`config.mk`:
```
export PLATFORM = ihp-sg13g2
export DESIGN_NAME = laser_bank_flat
export DESIGN_NICKNAME = d
export VERILOG_FILES = /design/src/rtl/laser_bank_pkg.sv /design/src/rtl/laser_bank_if.sv /design/src/rtl/laser_bank_shot_slot.sv /design/src/rtl/laser_bank.sv /design/src/flat_wrapper.sv
export SDC_FILE = /design/constraint.sdc
export NUM_CORES = 1
export LEC_CHECK = 0
export BUFFER_PORTS_ARGS = -buffer_cell sg13g2_buf_2
export CELL_PAD_IN_SITES_DETAIL_PLACEMENT = 1
export CELL_PAD_IN_SITES_GLOBAL_PLACEMENT = 1
export CORE_ASPECT_RATIO = 0.7
export CORE_MARGIN = 24
export CORE_UTILIZATION = 40
export CTS_BUF_LIST = sg13g2_buf_16
export DETAILED_ROUTE_END_ITERATION = 16
export GPL_ROUTABILITY_DRIVEN = 0
export PLACE_DENSITY = 0.8
export SLEW_MARGIN = 20
export SYNTH_ARGS = -nofsm -noshare
export SYNTH_HDL_FRONTEND = slang
export SYNTH_HIERARCHICAL = 1
export SYNTH_SLANG_ARGS = --single-unit
```
`constraint.sdc`:
```
create_clock -name pixel_clk -period 1.5 [get_ports pixel_clk]
set_input_delay 0.075 -clock pixel_clk [delete_from_list [all_inputs] [get_ports pixel_clk]]
set_output_delay 0.075 -clock pixel_clk [all_outputs]
set_load 0.02 [all_outputs]
```
`src/rtl/laser_bank_pkg.sv`:
```
// laser_bank_pkg: shared constants for the laser bank.
//   SHOT_W / SHOT_H : shot sprite size in pixels
//   SHOT_VEL        : rows a shot climbs per frame
//   SHOT_COLOR      : 24-bit 0xRRGGBB colour of a shot
//   HRES / VRES     : visible raster size
//   count_ones()    : popcount helper used for the live-shot counter
package laser_bank_pkg;

  localparam int          SHOT_W     = 2;
  localparam int          SHOT_H     = 8;
  localparam int          SHOT_VEL   = 6;
  localparam logic [23:0] SHOT_COLOR = 24'hFF_60_20;
  localparam int          HRES       = 640;
  localparam int          VRES       = 480;

  function automatic logic [3:0] count_ones(input logic [7:0] v);
    logic [3:0] n;
    n = '0;
    for (int i = 0; i < 8; i++) begin
      n = n + {3'b000, v[i]};
    end
    return n;
  endfunction

endpackage

```
`src/rtl/laser_bank_if.sv`:
```
// laser_bank_if: collision bus between the laser bank and the collision logic.
//   hit_valid / hit_idx      : kill request for one slot (collision logic -> bank)
//   shot_x / shot_y / shot_live : per-slot state (bank -> collision logic)
// Modports: master = collision logic, slave = laser_bank.
interface laser_bank_if #(
  parameter int MAX_SHOTS = 4
) ();

  localparam int IW = (MAX_SHOTS > 1) ? $clog2(MAX_SHOTS) : 1;

  logic                  hit_valid;
  logic [IW-1:0]         hit_idx;
  logic signed [11:0]    shot_x [MAX_SHOTS];
  logic signed [11:0]    shot_y [MAX_SHOTS];
  logic [MAX_SHOTS-1:0]  shot_live;

  modport master (
    output hit_valid, hit_idx,
    input  shot_x, shot_y, shot_live
  );

  modport slave (
    input  hit_valid, hit_idx,
    output shot_x, shot_y, shot_live
  );

endinterface

```
`src/rtl/laser_bank_shot_slot.sv`:
```
// shot_slot: one laser shot slot (live flag, position, motion, hit test).
//   clk, rst_n        : pixel clock, async active-low reset
//   fsync             : frame-start pulse; moves or spawns the shot
//   kill              : clear the live flag (wins over fsync)
//   spawn, spawn_x/y  : load a new shot on fsync (only asserted when dead)
//   hpos, vpos        : raster position for the hit test
//   live, x, y        : registered slot state
//   hit               : raster position lies inside this live shot
module shot_slot
  import laser_bank_pkg::*;
(
  input  logic               clk,
  input  logic               rst_n,
  input  logic               fsync,
  input  logic               kill,
  input  logic               spawn,
  input  logic signed [11:0] spawn_x,
  input  logic signed [11:0] spawn_y,
  input  logic signed [11:0] hpos,
  input  logic signed [11:0] vpos,
  output logic               live,
  output logic signed [11:0] x,
  output logic signed [11:0] y,
  output logic               hit
);

  // One extra bit so a shot near the top shows a negative result.
  logic signed [12:0] y_moved;
  assign y_moved = 13'(y) - 13'(SHOT_VEL);

  // A kill in the fsync cycle freezes the slot: it neither moves nor respawns.
  always_ff @(posedge clk or negedge rst_n) begin
    if (!rst_n) begin
      live <= 1'b0;
      x    <= '0;
      y    <= '0;
    end else if (kill) begin
      live <= 1'b0;
    end else if (fsync) begin
      if (spawn) begin
        live <= 1'b1;
        x    <= spawn_x;
        y    <= spawn_y;
      end else if (live) begin
        if (y_moved[12]) live <= 1'b0;
        else             y    <= y_moved[11:0];
      end
    end
  end

  logic signed [12:0] h13, v13, x13, y13;
  assign h13 = 13'(hpos);
  assign v13 = 13'(vpos);
  assign x13 = 13'(x);
  assign y13 = 13'(y);

  assign hit = live &&
               (h13 >= x13) && (h13 < x13 + 13'(SHOT_W)) &&
               (v13 >= y13) && (v13 < y13 + 13'(SHOT_H));

endmodule

```
`src/rtl/laser_bank.sv`:
```
// laser_bank: pool of MAX_SHOTS player laser shots.
//   pixel_clk, rst_n      : clock, async active-low reset
//   fsync                 : one-cycle frame-start pulse
//   hpos, vpos            : current raster position
//   fire                  : raw asynchronous fire button
//   paddle_center_x/top   : spawn reference point
//   bus (slave)           : kill requests in, per-slot state out
//   pixel[0:2]            : blue, green, red
//   active                : raster inside any live shot
//   fire_ack              : one-cycle pulse after a spawning fsync
//   shot_count            : registered number of live slots
// Optional feature: define LASER_AUTOFIRE_EN to make a held fire button
// re-arm the request every cycle (auto-repeat limited by the cooldown).
module laser_bank
  import laser_bank_pkg::*;
#(
  parameter int MAX_SHOTS       = 4,
  parameter int COOLDOWN_FRAMES = 10
) (
  input  logic               pixel_clk,
  input  logic               rst_n,
  input  logic               fsync,
  input  logic signed [11:0] hpos,
  input  logic signed [11:0] vpos,
  input  logic               fire,
  input  logic [11:0]        paddle_center_x,
  input  logic signed [11:0] paddle_top,
  laser_bank_if.slave        bus,
  output logic [7:0]         pixel [0:2],
  output logic               active,
  output logic               fire_ack,
  output logic [3:0]         shot_count
);

  localparam int CW = (COOLDOWN_FRAMES < 1) ? 1 : $clog2(COOLDOWN_FRAMES + 1);

  logic [2:0]           fire_sync;
  logic                 fire_set;
  logic                 pending;
  logic [CW-1:0]        cooldown;
  logic [MAX_SHOTS-1:0] live_vec, hit_vec, kill_vec, free_vec;
  logic [MAX_SHOTS-1:0] spawn_vec, spawn_now;
  logic                 free_found, spawn_ok;
  logic signed [11:0]   spawn_x, spawn_y;
  logic signed [11:0]   slot_x [MAX_SHOTS];
  logic signed [11:0]   slot_y [MAX_SHOTS];

`ifdef LASER_AUTOFIRE_EN
  assign fire_set = fire_sync[2];
`else
  logic fire_prev;

  // Previous synchronised level, for rising-edge detection.
  always_ff @(posedge pixel_clk or negedge rst_n) begin
    if (!rst_n) fire_prev <= 1'b0;
    else        fire_prev <= fire_sync[2];
  end

  assign fire_set = fire_sync[2] & ~fire_prev;
`endif

  // Synchroniser and request flag; every fsync consumes the request.
  always_ff @(posedge pixel_clk or negedge rst_n) begin
    if (!rst_n) begin
      fire_sync <= '0;
      pending   <= 1'b0;
    end else begin
      fire_sync <= {fire_sync[1:0], fire};
      if (fsync)         pending <= 1'b0;
      else if (fire_set) pending <= 1'b1;
    end
  end

  // A slot being killed this cycle is still live, so it is never free here;
  // masking kill_vec as well keeps that true even for an already-dead slot.
  assign free_vec = ~live_vec & ~kill_vec;

  // Lowest-index free slot wins.
  always_comb begin
    spawn_vec  = '0;
    free_found = 1'b0;
    for (int i = MAX_SHOTS - 1; i >= 0; i--) begin
      if (free_vec[i]) begin
        spawn_vec    = '0;
        spawn_vec[i] = 1'b1;
        free_found   = 1'b1;
      end
    end
  end

  assign spawn_ok  = fsync && pending && (cooldown == '0) && free_found;
  assign spawn_now = spawn_ok ? spawn_vec : '0;
  assign spawn_x   = paddle_center_x - 12'(SHOT_W / 2);
  assign spawn_y   = paddle_top - 12'(SHOT_H);

  // Cooldown only moves on fsync; a drop due to a full bank happens at zero.
  always_ff @(posedge pixel_clk or negedge rst_n) begin
    if (!rst_n) begin
      cooldown   <= '0;
      fire_ack   <= 1'b0;
      shot_count <= '0;
    end else begin
      fire_ack   <= spawn_ok;
      shot_count <= count_ones(8'(live_vec));
      if (fsync) begin
        if (spawn_ok)             cooldown <= CW'(COOLDOWN_FRAMES);
        else if (cooldown != '0)  cooldown <= cooldown - CW'(1);
      end
    end
  end

  for (genvar i = 0; i < MAX_SHOTS; i++) begin : g_slot
    assign kill_vec[i] = bus.hit_valid && (int'(bus.hit_idx) == i);

    shot_slot u_slot (
      .clk     (pixel_clk),
      .rst_n   (rst_n),
      .fsync   (fsync),
      .kill    (kill_vec[i]),
      .spawn   (spawn_now[i]),
      .spawn_x (spawn_x),
      .spawn_y (spawn_y),
      .hpos    (hpos),
      .vpos    (vpos),
      .live    (live_vec[i]),
      .x       (slot_x[i]),
      .y       (slot_y[i]),
      .hit     (hit_vec[i])
    );

    assign bus.shot_x[i] = slot_x[i];
    assign bus.shot_y[i] = slot_y[i];
  end

  assign bus.shot_live = live_vec;
  assign active        = |hit_vec;
  assign pixel[0]      = active ? SHOT_COLOR[7:0]   : 8'h00;
  assign pixel[1]      = active ? SHOT_COLOR[15:8]  : 8'h00;
  assign pixel[2]      = active ? SHOT_COLOR[23:16] : 8'h00;

endmodule
```
`src/flat_wrapper.sv`:
```
// flat-port wrapper written by rule: the top's interface ports become plain ports
module laser_bank_flat import laser_bank_pkg::*;
#(
  parameter int MAX_SHOTS       = 4,
  parameter int COOLDOWN_FRAMES = 10
)
  (pixel_clk, rst_n, fsync, hpos, vpos, fire, paddle_center_x, paddle_top, pixel, active, fire_ack, shot_count, bus_hit_valid, bus_hit_idx, bus_shot_x, bus_shot_y, bus_shot_live);
  laser_bank_if #(.MAX_SHOTS(MAX_SHOTS)) bus_i ();
  input  logic pixel_clk;
  input  logic rst_n;
  input  logic fsync;
  input  logic signed [11:0] hpos;
  input  logic signed [11:0] vpos;
  input  logic fire;
  input  logic [11:0] paddle_center_x;
  input  logic signed [11:0] paddle_top;
  output logic [7:0] pixel[0:2];
  output logic active;
  output logic fire_ack;
  output logic [3:0] shot_count;
  input wire logic [$bits(bus_i.hit_valid)-1:0] bus_hit_valid;
  input wire logic [$bits(bus_i.hit_idx)-1:0] bus_hit_idx;
  output wire logic [$bits(bus_i.shot_x)-1:0] bus_shot_x;
  output wire logic [$bits(bus_i.shot_y)-1:0] bus_shot_y;
  output wire logic [$bits(bus_i.shot_live)-1:0] bus_shot_live;
  assign bus_i.hit_valid = bus_hit_valid;
  assign bus_i.hit_idx = bus_hit_idx;
  assign bus_shot_x = {>>{bus_i.shot_x}};
  assign bus_shot_y = {>>{bus_i.shot_y}};
  assign bus_shot_live = bus_i.shot_live;
  laser_bank #(.MAX_SHOTS(MAX_SHOTS), .COOLDOWN_FRAMES(COOLDOWN_FRAMES)) u_core (.pixel_clk(pixel_clk), .rst_n(rst_n), .fsync(fsync), .hpos(hpos), .vpos(vpos), .fire(fire), .paddle_center_x(paddle_center_x), .paddle_top(paddle_top), .bus(bus_i), .pixel(pixel), .active(active), .fire_ack(fire_ack), .shot_count(shot_count));
endmodule
```
# After elaboration in Yosys (flattened, before gate mapping)
# Index checks and enable logic that the tools add are counted.
# totals
reg_bits	114
input_bits	55
word_cells	162
# classes
add_sub_neg	18
magnitude_cmp	16
n_eq_ne	7
mux	48
bitwise_logic	9
reduce_logical	46
# op_table
op	count
$mux 12	12
$lt 12x13->1	8
$ge 12x12->1	8
$add 12x3->13 const B	4
$add 12x5->13 const B	4
$sub 12x4->13 const B	4
$mux 4	7
$mux 1	26
$logic_and 1x1->1	23
$reduce_bool 2->1	10
$reduce_and 4->1	4
$reduce_and 3->1	4
$sub 12x1->12 const B	1
$sub 12x5->12 const B	1
$add 4x1->4	2
$mux 8	1
$ne 2x1->1 const B	4
$not 4->4	2
$mux 7	1
$mux 6	1
$not 1->1	5
$and 4x4->4	1
$eq 2x2->1 const B	2
$logic_not 4->1	1
8 further kinds	8

# Depth between registers and ports, before layout
# Gate-level depths: netlist of the first run.
# depth
depth_word	13
ltp_mapped	13
mapped_depth_nobuf	10

# Hierarchy
# Netlist of the first run, hierarchy kept.
# modules_own_cells
module	n_inst	cells_each	area_each_um2	seq_area_each_um2
shot_slot (u_core.g_slot[0].u_slot ...)	3	311	4038.5	1224.7
shot_slot (u_core.g_slot[3].u_slot)	1	326	4113.1	1224.7
laser_bank	1	130	1808.9	636.9

# Least setup slack after synthesis of the first run
# OpenSTA, ideal clock, no wires.
# synth_path
path_kind	reg-to-output
start	reg u_core.g_slot[3].u_slot.x[3]
end	out pixel[0] (netlist name)
t_arrival_ns	1.751
setup_slack_ns	-0.326
path_stages_with_launch	14
n_path_buf	3
cell_sequence	dfrbpq_1 buf_8 and4_1 nand3_1 or2_1 buf_4 xnor2_1 nand2b_1 nand3_1 nand2b_1 nand3_1 nor4_2 or4_1 buf_1
# synth_lines
element	line_no	source
start, declared	laser_bank_shot_slot.sv:22	output logic signed [11:0] x,
start signal, assigned	laser_bank_shot_slot.sv:42	x <= spawn_x;
end, declared	flat_wrapper.sv:17	output logic [7:0] pixel[0:2];

==> results.ini, run 1 <==
[cells_and_area]
stdcell_area_mm2=0.02757
synthToLayoutAreaGrowth_pct=52.84
seq_area_mm2=0.005601
fillCellCount=3153
final-instance-count-excl-fill=2166
antenna_cells=0
drive_gt1_share_pct=22.85
multiInputGateArea_mm2=0.01150
nNetsFinal=2208

[synthesis]
yosys.area.top_type=dfrbpq_1
synth_cells=1389
yosys_warnings=8
synth_top_area_share_pct=30.69
synth_cell_types=40
seq_area_frac_synth_pct=30.69
syn_area_mm2=0.01804
yosysMostFrequentCell=o21ai_1
synthTopCellsByArea=dfrbpq_1 31%, o21ai_1 9.2%, mux2_1 5.5%, a21oi_1 5.3%, nand2b_1 4.9%
avgSynthCellArea_um2=12.99
ys_seq_elements=113
synth_top_flop_cell=dfrbpq_1
synth_common_cells=183 x o21ai_1, 113 x dfrbpq_1, 106 x a21oi_1, 97 x inv_1, 97 x nand2b_1

[worst_setup_path]
cp.required_ns=1.42
cp-end-kind=output pin
arrival_ns=2.61
r2r_slack_ns=-0.32
slowest_stage=nand4_1
crit_fanout=8
critPathBufInv=2
cp_cell_sequence=nand2b_1, nand3_1, or3_1, a221oi_1, nor4_1, o21ai_1, nand4_1, nor4_2, or4_1, buf_8, buf_2
slowest_delay_ns=0.27
path_delay_family=simple AND/OR/NAND/NOR gates
cp-start-kind=flop
path_class=reg2out

[floorplan]
initial_core_util_pct=40.93
die_h_um=225.7
rows=46
die_area_mm2=0.06811
taps=0
design.core.area_mm2=0.04407
die_w_um=301.8
ioPinCount=185

[timing]
fin_crit_sh_pct=179.3
finClkSkew_ns=0.01043
relSlewSlack_pct=81.71
finalHoldViolCount=0
tightest_slew_ns=0.4587
min_period_ns=2.689
fmax_mhz=371.9
setup_viol=111
drv_fanout=1
slew_violations=0
layout_setup_ws_ns=-1.189
rsz0062_at_grt=true

[grt]
grt_pass1_wl_um=126000
grt_max_degree=17
grtUsageTotal_pct=16.33
antenna_found_initial=0
grt_pass1_vias=15220
grt_overflow=0

[drt]
first_pass_iters=8
viasPerCell=7.785
routed_wl_um=98900
drt_iter0_markers=2171
drc_errors=0
wire_per_inst_um=45.66
wl_metal2_um=41520
antenna_left=0
wl_metal3_um=38040
vias=16860
route.metal4.wl_um=18280

[pwr]
p_sw_mw=7.643
pwr-share-clk_pct=32.2
peakVddDrop_mv=17.50
p_leak_nw=979.9
power_density_mw_per_mm2=751.5
p_int_mw=13.08
p_total_mw=20.72
p_sw_share_pct=36.89
sequentialPowerShare_pct=27.6
combPwrFrac_pct=40.2

[run_status]
status=complete, but fails checks
violations=max-fanout violations, negative setup slack

[clock_network]
htreeDepth=5
clock_latency_ns=0.30
numClockSinks=113
cts.clk_slew.worst_paths_ns=0.02
clock_path_buffers=3
cts_root_buf=buf_16
cts_buffers=49
cts_tree=done

[placement]
pre_cts_ws_ns=-0.5247
port_buffers=170
place_inst=2045
dp_hpwl_um=52330
dpl_cell_area_mm2=0.02349

[min_path]
hold_class=in2reg

[job]
cap_violations=0

-- cells by family (layout without fill, tap and decap cells) --
group,count (synthesis),count (layout),share of synthesized area [%]
multiplexers,56,56,5.643
buffers and inverters,171,935,6.820
XOR/XNOR,42,42,3.380
AO/OA/AOI/OAI,397,397,22.23
flip-flops,113,113,30.69
AND/OR/NAND/NOR,609,609,31.19
other,1,14,0.04024
-- worst paths after layout --
check | startpoint | endpoint | cells after the start
max reg2reg | u_core/g_slot[2].u_slot/y[6] | u_core/g_slot[2].u_slot/y[10] | 11
min | paddle_top[0] | u_core/g_slot[3].u_slot/y[0] | 2
max | u_core/g_slot[0].u_slot/x[5] | pixel[5] | 11
min reg2reg | u_core/fire_sync[0] | u_core/fire_sync[1] | 0
min in group asynchronous | rst_n | u_core/g_slot[0].u_slot/y[5] | 2
max in group asynchronous | rst_n | u_core/g_slot[0].u_slot/x[4] | 5
-- what timing repair did --
| action | CTS | global route |
|---|---|---|
| pin swaps | 24 | 58 |
| hold endpoints to repair | 1 | 1 |
| resized for setup | 57 | 131 |
| setup endpoints to repair | 93 | 93 |
| setup buffers | 24 | 39 |
| hold buffers | 1 | 1 |
-- power by group through the flow --
stage / combinational (mW) / sequential (mW) / clock, mW
after CTS: 7.12 / 5.61 / 6.45
after global placement: 6.27 / 5.53 / 0
after floorplan: 3.06 / 6.22 / 0
after detailed placement: 6.60 / 5.58 / 0
final: 8.33 / 5.71 / 6.67
after global routing: 8.70 / 5.75 / 6.79
-- placed cells by master, fill, tap and decap left out, types with 8 or more instances in the layout --
cell type  count
buf_1        443
buf_2        234
o21ai_1      183
inv_1        111
nand2b_1      97
nor2_1        92
a21oi_1       92
dfrbpq_1      77
nand2_1       74
buf_8         67
nor2b_1       61
buf_16        55
mux2_1        55
nand3_1       50
nor3_1        47
a221oi_1      42
a22oi_1       37
dfrbpq_2      36
and2_1        35
a21o_1        24
xnor2_1       22
or2_1         22
nand4_1       22
xor2_1        20
buf_4         19
a21oi_2       19
tielo         14
nor4_2        13
nor4_1        12
nand2_2       12
nand3b_1      11
nor3_2        10
nor2_2         8
nor2b_2        8
-- per-layer routing --
layer / vias up / global-route usage [%] / part of all wire, %
Metal5: - / 0.3347 / 1.1
Metal4: 132 / 3.573 / 18
Metal3: 2053 / 23.89 / 38
Metal2: 8147 / 39.38 / 42
Metal1: 6531 / - / -
-- flip-flops by register name, indices dropped and copies added, names as in the netlist --
register,flops
u_core/g_slot.u_slot/live,4
u_core/cooldown,4
u_core/fire_sync,3
u_core/shot_count,3
u_core/g_slot.u_slot/y,48
u_core/fire_ack,1
u_core/fire_prev,1
u_core/g_slot.u_slot/x,48
u_core/pending,1
-- per-stage QoR --
stage | setup TNS [ns] | utilization, % | hold WS, ns
2_1_floorplan | -2.563 | - | 0.1072
3_3_place_gp | -5.093 | 53.30 | 0.1673
3_5_place_dp | -9.397 | 53.30 | 0.1695
4_1_cts | -11.37 | 59.76 | 0.0003157
5_1_grt | -30.74 | 62.56 | 0.03532
6_report | -25.57 | 62.56 | 0.03828
-- area by class of cell --
class	count	share of cell area, %
tie cells	14	0.3685
flip-flops and latches	113	20.32
inverters	100	2.040
repair buffers	771	27.20
multi-input cells	1104	41.72
clock inverters	15	0.2962
clock buffers	49	8.062
No activity file was read; power rests on OpenSTA's default activity.
==> run 2: changes to the inputs <==
==> constraint.sdc (replaced) <==
create_clock -name pixel_clk -period 1.5 [get_ports pixel_clk]
set_input_delay 0 -clock pixel_clk [delete_from_list [all_inputs] [get_ports pixel_clk]]
set_output_delay 0 -clock pixel_clk [all_outputs]
set_load 0.02 [all_outputs]
==> run 2 against run 1 <==
  * The flow still finishes with violations (max-fanout violations, negative setup slack)
  * Clock skew about the same
  * Design area down 1.6%
  * Clock power about the same
  * Worst hold slack better by 0.079 ns
  * Critical path depth up 3
  * Critical endpoint is now pixel[14]
==> results.ini, run 2 (synthesized netlist as in run 1, its figures left out) <==
[pwr]
p_leak_nw=1013  ; +3.4%
p_sw_mw=7.469  ; -2.3%
p_sw_share_pct=36.15  ; -0.74 points
sequentialPowerShare_pct=27.7  ; about the same
peakVddDrop_mv=15.41  ; -12%
combPwrFrac_pct=40.0  ; -0.2 points
p_total_mw=20.66  ; -0.27%
pwr-share-clk_pct=32.3  ; about the same
power_density_mw_per_mm2=761.6  ; +1.3%
p_int_mw=13.19  ; +0.90%

[floorplan]
design.core.area_mm2=0.04407  ; unchanged
die_w_um=301.8  ; unchanged
initial_core_util_pct=40.93  ; unchanged
rows=46  ; unchanged
die_h_um=225.7  ; unchanged
ioPinCount=185  ; unchanged
taps=0  ; unchanged
die_area_mm2=0.06811  ; unchanged

[grt]
grt_max_degree=17  ; unchanged
grtUsageTotal_pct=15.56  ; -0.77 points
grt_pass1_wl_um=120400  ; -4.4%
grt_pass1_vias=14580  ; -4.3%
grt_overflow=0  ; unchanged
antenna_found_initial=0  ; unchanged

[drt]
drt_iter0_markers=1797  ; -17%
antenna_left=0  ; unchanged
first_pass_iters=5  ; -3
wl_metal3_um=36240  ; -4.7%
viasPerCell=7.622  ; -2.1%
wire_per_inst_um=43.74  ; -4.2%
route.metal4.wl_um=14850  ; -19%
wl_metal2_um=40840  ; -1.6%
vias=16130  ; -4.4%
routed_wl_um=92550  ; -6.4%
drc_errors=0  ; unchanged

[timing]
hold_slack_ns=0.1170  ; +0.07869 ns
relSlewSlack_pct=79.81  ; -1.9 points
drv_fanout=1  ; unchanged
finalHoldViolCount=0  ; unchanged
fin_crit_sh_pct=160.1  ; -19 points
tightest_slew_ns=0.5063  ; +0.04757 ns
finClkSkew_ns=0.01018  ; -0.0002478 ns
layout_setup_ws_ns=-0.9013  ; +0.2880 ns
slew_violations=0  ; unchanged
min_period_ns=2.401  ; -0.2880 ns
rsz0062_at_grt=true
setup_viol=95  ; -14%
fmax_mhz=416.4  ; +12%

[clock_network]
cts_buffers=49  ; unchanged
htreeDepth=5  ; unchanged
clock_latency_ns=0.30  ; about the same
cts.clk_slew.worst_paths_ns=0.02  ; about the same
cts_root_buf=buf_16
numClockSinks=113  ; unchanged
cts_tree=done
clock_path_buffers=3  ; unchanged

[worst_setup_path]
cp-end-kind=output pin
arrival_ns=2.40  ; -0.21 ns
cp-start-kind=flop
reg2reg_to=u_core/g_slot[1].u_slot/y[6]
rr_startpoint=u_core/cooldown[0]
crit_fanout=8  ; unchanged
r2r_slack_ns=-0.22  ; +0.10 ns
cp.required_ns=1.50  ; +0.08 ns
worstSetupEndpoint=pixel[14]
reg2reg_depth=11  ; unchanged
crit_path_start=u_core/g_slot[3].u_slot/x[0]
path_class=reg2out

[cells_and_area]
nNetsFinal=2158  ; -2.3%
drive_gt1_share_pct=22.31  ; -0.55 points
layout_common_cells=406 x buf_1, 226 x buf_2, 183 x o21ai_1, 112 x inv_1, 97 x nand2b_1
final-instance-count-excl-fill=2116  ; -2.3%
synthToLayoutAreaGrowth_pct=50.40
fillCellCount=3157  ; +0.13%
layout_commonest_cell=buf_1
antenna_cells=0  ; unchanged
top_regs=u_core/g_slot.u_slot/x x48, u_core/g_slot.u_slot/y x48

[min_path]
hold_class=in2reg

[placement]
pre_cts_ws_ns=-0.4522  ; +0.07250 ns
place_inst=1999  ; -2.2%
dp_hpwl_um=51460  ; -1.7%
port_buffers=170  ; unchanged

[job]
cap_violations=0  ; unchanged

[run_status]
violations=max-fanout violations, negative setup slack
status=complete, but fails checks

==> run 2: cell count changes in the layout (fill, tap and decap cells not counted), sizes merged <==
| cell | before | now |
|---|---|---|
| buf | 818 | 765 |
| dlygate4sd3 | 2 | 5 |
==> run 2: layout make-up <==
| class | count | area [um^2] | share of cell area (%) |
|---|---|---|---|
| Timing Repair Buffer | 721 | 7078 | 26.09 |
| Sequential cell | 113 | 5599 | 20.64 |
| Multi-Input combinational cell | 1104 | 11490 | 42.34 |
| Clock inverter | 15 | 81.65 | 0.3009 |
| Inverter | 100 | 560.7 | 2.066 |
| Clock buffer | 49 | 2223 | 8.192 |
| Tie cell | 14 | 101.6 | 0.3745 |
==> run 2: worst min path at each step <==
stage,startpoint,endpoint,slack [ns],cells after the start
final,bus_hit_idx[0],u_core/g_slot[0].u_slot/live,0.12,4
after floorplan,fire,u_core/fire_sync[0],0.03,0
after global placement,fire,u_core/fire_sync[0],0.09,1
after detailed placement,fire,u_core/fire_sync[0],0.09,1
after CTS,paddle_center_x[0],u_core/g_slot[1].u_slot/x[0],0.08,3
after global routing,paddle_center_x[3],u_core/g_slot[1].u_slot/x[3],0.11,3
==> run 2: metrics by stage <==
stage	area [um^2]	utilization (%)	setup TNS, ns
2_1_floorplan	18230	-	-1.663
3_3_place_gp	23160	52.55	-4.121
5_1_grt	27130	61.57	-25.08
3_5_place_dp	23160	52.55	-6.552
6_report	27130	61.57	-19.56
4_1_cts	26190	59.44	-10.52
==> run 2: timing repair <==
item                       in CTS  in global routing
hold endpoints to repair       12                  0
pin swaps                      29                 65
resized for setup              66                109
hold buffers                    5                  0
setup endpoints to repair      81                102
setup buffers                  24                 31
==> run 2: metal layers <==
layer | share of wire [%] | global-route usage, % | vias to the layer above
Metal1 | - | - | 6425
Metal2 | 44 | 38.52 | 7821
Metal3 | 39 | 22.69 | 1796
Metal4 | 16 | 2.885 | 87
Metal5 | 0.66 | 0 | -
==> run 2: worst max-delay path: stages, from the launching register on <==
cell      delay [ns]
dfrbpq_1        0.19
nor2b_2         0.19
buf_1           0.12
nand2_2         0.07
a221oi_1        0.15
buf_2           0.14
o21ai_1         0.08
a22oi_1         0.09
a221oi_1        0.16
o21ai_1         0.17
a21oi_1         0.12
nor4_2          0.19
or4_1           0.21
buf_8           0.14
buf_8           0.08
==> run 2: power by group through the flow <==
stage | Combinational [mW] | Sequential [mW] | Clock [mW]
after floorplan | 3.06 | 6.22 | 0
after global placement | 6.24 | 5.53 | 0
after detailed placement | 6.58 | 5.58 | 0
after CTS | 7.28 | 5.61 | 6.47
after global routing | 8.67 | 5.78 | 6.78
final | 8.26 | 5.73 | 6.67
==> run 3: changes to the inputs <==
Settings changed: PLACE_DENSITY 0.8 to 0.81, SYNTH_HIERARCHICAL 1 to unset.
==> run 3 against run 2 <==
  * The flow still finishes with violations (max-fanout violations, negative setup slack)
  * Count of clock-buffer cells in the layout did not move
  * Wire length rose by 8.2%
  * Clock skew rose by 0.0041 ns
  * Clock power fell by 1%
  * Core utilization rose by 1.6 points
  * Synthesized cell count rose by 12%
  * Area after synthesis rose by 5.7%
  * Critical path type unchanged
==> results.ini, run 3 <==
[clock_network]
cts_root_buf=buf_16
cts.clk_slew.worst_paths_ns=0.02  ; about the same
cts_buffers=49  ; unchanged
clock_latency_ns=0.31  ; about the same
htreeDepth=5  ; unchanged
clock_path_buffers=3  ; unchanged
numClockSinks=113  ; unchanged
cts_tree=done

[timing]
finalHoldViolCount=0  ; unchanged
finClkSkew_ns=0.01425  ; +0.004075 ns
relSlewSlack_pct=79.23  ; -0.58 points
slew_violations=0  ; unchanged
layout_setup_ws_ns=-1.044  ; -0.1423 ns
drv_fanout=1  ; unchanged
setup_viol=82  ; -14%
tightest_slew_ns=0.5209  ; +0.01461 ns
min_period_ns=2.544  ; +0.1423 ns
rsz0062_at_grt=true
fmax_mhz=393.2  ; -5.6%
hold_slack_ns=0.04303  ; -0.07394 ns
fin_crit_sh_pct=169.6  ; +9.5 points

[synthesis]
synth_cell_types=43  ; +7.5%
synthTopCellsByArea=dfrbpq_1 29%, o21ai_1 12%, a21oi_1 5.8%, nand2_1 5.6%, buf_1 4.8%
yosys.area.top_type=dfrbpq_1
synth_cells=1562  ; +12%
syn_area_mm2=0.01907  ; +5.7%
synth_top_area_share_pct=29.03  ; -1.7 points
ys_seq_elements=113  ; unchanged
synth_common_cells=248 x o21ai_1, 146 x nand2_1, 126 x buf_1, 122 x a21oi_1, 121 x nor2_1
seq_area_frac_synth_pct=29.03  ; -1.7 points
avgSynthCellArea_um2=12.21  ; -6.0%
synth_top_flop_cell=dfrbpq_1
yosysMostFrequentCell=o21ai_1
yosys_warnings=1  ; -7

[drt]
viasPerCell=7.515  ; -1.4%
antenna_left=0  ; unchanged
first_pass_iters=5  ; unchanged
routed_wl_um=100100  ; +8.2%
drt_iter0_markers=2220  ; +24%
drc_errors=0  ; unchanged
wire_per_inst_um=42.93  ; -1.8%
vias=17520  ; +8.6%

[floorplan]
initial_core_util_pct=41.19  ; +0.26 points
taps=0  ; unchanged
die_h_um=230.7  ; +2.2%
rows=47  ; +2.2%
design.core.area_mm2=0.04631  ; +5.1%
die_area_mm2=0.07128  ; +4.7%
die_w_um=309.0  ; +2.4%
ioPinCount=185  ; unchanged

[pwr]
p_leak_nw=1009  ; -0.43%
power_density_mw_per_mm2=737.9  ; -3.1%
p_sw_share_pct=36.96  ; +0.82 points
combPwrFrac_pct=41.6  ; +1.6 points
p_sw_mw=7.981  ; +6.9%
peakVddDrop_mv=12.83  ; -17%
p_int_mw=13.61  ; +3.2%
sequentialPowerShare_pct=27.8  ; about the same
pwr-share-clk_pct=30.6  ; -1.7 points

[worst_setup_path]
cp.required_ns=1.50  ; about the same
cp-end-kind=output pin
path_class=reg2out
crit_fanout=6  ; -2
r2r_slack_ns=-0.27  ; -0.05 ns
cp-start-kind=flop
arrival_ns=2.54  ; +0.14 ns

[cells_and_area]
top_regs=u_core.g_slot.u_slot.x x48, u_core.g_slot.u_slot.y x48
drive_gt1_share_pct=24.19  ; +1.9 points
fillCellCount=3355  ; +6.3%
layout_common_cells=490 x buf_1, 258 x buf_2, 248 x o21ai_1, 123 x nand2_1, 105 x nor2_1
multiInputGateArea_mm2=0.01165  ; +1.4%
layout_commonest_cell=buf_1
final-instance-count-excl-fill=2332  ; +10%
seq_area_mm2=0.005565  ; -0.62%
synthToLayoutAreaGrowth_pct=53.42
antenna_cells=0  ; unchanged
nNetsFinal=2374  ; +10%

[grt]
grt_max_degree=17  ; unchanged
grt_pass1_wl_um=124700  ; +3.6%
grt_overflow=0  ; unchanged
antenna_found_initial=0  ; unchanged
grt_pass1_vias=15370  ; +5.4%
grtUsageTotal_pct=15.29  ; -0.27 points

[job]
cap_violations=0  ; unchanged

[placement]
port_buffers=170  ; unchanged
place_inst=2174  ; +8.8%
dp_hpwl_um=58860  ; +14%

[run_status]
status=complete, but fails checks
violations=max-fanout violations, negative setup slack

[min_path]
hold_class=in2reg

==> run 3: changes by cell type in the layout (fill, tap and decap cells not counted), sizes merged, moves of 15 or more <==
cell    before  now
nand2b     103   62
o21ai      183  248
mux2        56   12
nand2       86  148
a21oi      111  126
nor2b       69   52
buf        765  919
nor2       100  123
and2        38   21
==> run 3: path summary, 6_finish.rpt <==
path | start | cells past startpoint | to
max in group asynchronous | rst_n | 4 | u_core.g_slot[2].u_slot.y[6]
min in group asynchronous | rst_n | 2 | u_core.g_slot[1].u_slot.y[3]
max reg2reg | u_core.g_slot[0].u_slot.live | 10 | u_core.g_slot[3].u_slot.y[6]
min | paddle_top[2] | 3 | u_core.g_slot[2].u_slot.y[2]
min reg2reg | u_core.fire_sync[1] | 0 | u_core.fire_sync[2]
max | u_core.g_slot[1].u_slot.x[2] | 14 | pixel[21]
==> run 3: critical path, cell delays in order, from the launching register on <==
cell and delay, ns:
dfrbpq_2 0.22, buf_1 0.12, or2_1 0.09, a21o_1 0.10
a21oi_1 0.09, or4_2 0.36, a221oi_1 0.25, or3_2 0.16
a221oi_1 0.08, or3_1 0.17, a221oi_1 0.17, o21ai_1 0.15
buf_8 0.12, buf_1 0.07, buf_2 0.10
==> run 3: area by class of cell <==
type | instances | area share [%]
flip-flops and latches | 113 | 19.02
clock inverters | 15 | 0.2790
multi-input cells | 1166 | 39.82
tie cells | 14 | 0.3472
repair buffers | 878 | 31.03
inverters | 97 | 1.916
clock buffers | 49 | 7.595
==> run 3: repair_timing <==
action | 4_1_cts | 5_1_grt
pin swaps | 47 | 55
gates resized for setup | 107 | 213
setup buffers | 44 | 60
hold buffers | 8 | 0
cloned | 0 | 0
hold endpoints to repair | 13 | 0
endpoints found under the setup margin | 90 | 109
==> run 3: metrics by stage <==
step / cell area [um^2] / worst slack, ns / TNS (ns) / util [%] / total power, mW
after floorplan: 19230 / -0.5821 / -6.770 / - / 9.917
after global placement: 24060 / -0.4308 / -9.701 / 51.95 / 12.49
after detailed placement: 24060 / -0.5228 / -14.88 / 51.96 / 12.97
after CTS: 27420 / -0.8174 / -11.52 / 59.22 / 20.07
after global routing: 29260 / -1.097 / -30.70 / 63.20 / 22.25
final: 29260 / -1.044 / -22.84 / 63.20 / 21.59
==> run 3: power groups by stage <==
stage               logic, mW  registers [mW]  clock network (mW)
floorplan                3.77            6.15                   0
global placement         6.73            5.76                   0
detailed placement       7.15            5.82                   0
CTS                      7.78            5.87                6.43
global route             9.46            6.05                6.73
finish                   8.98            6.01                6.60
==> run 3: kinds of logic after synthesis <==
group / share of synthesized area (%)
and+or+nand+nor: 28.92
muxes: 1.142
buffers and inverters: 12.00
xor gates and xnor gates: 2.816
DFF: 29.03
other: 0.03806
AOI/OAI and AO/OA: 26.06
==> run 3: metal layers <==
layer   wire length (um)  vias to the layer above  GRT usage [%]
Metal1                 -                     6999              -
Metal3             40460                     1958          23.58
Metal5               866                        -              0
Metal2             42890                     8457          36.65
Metal4             15900                      110          2.351
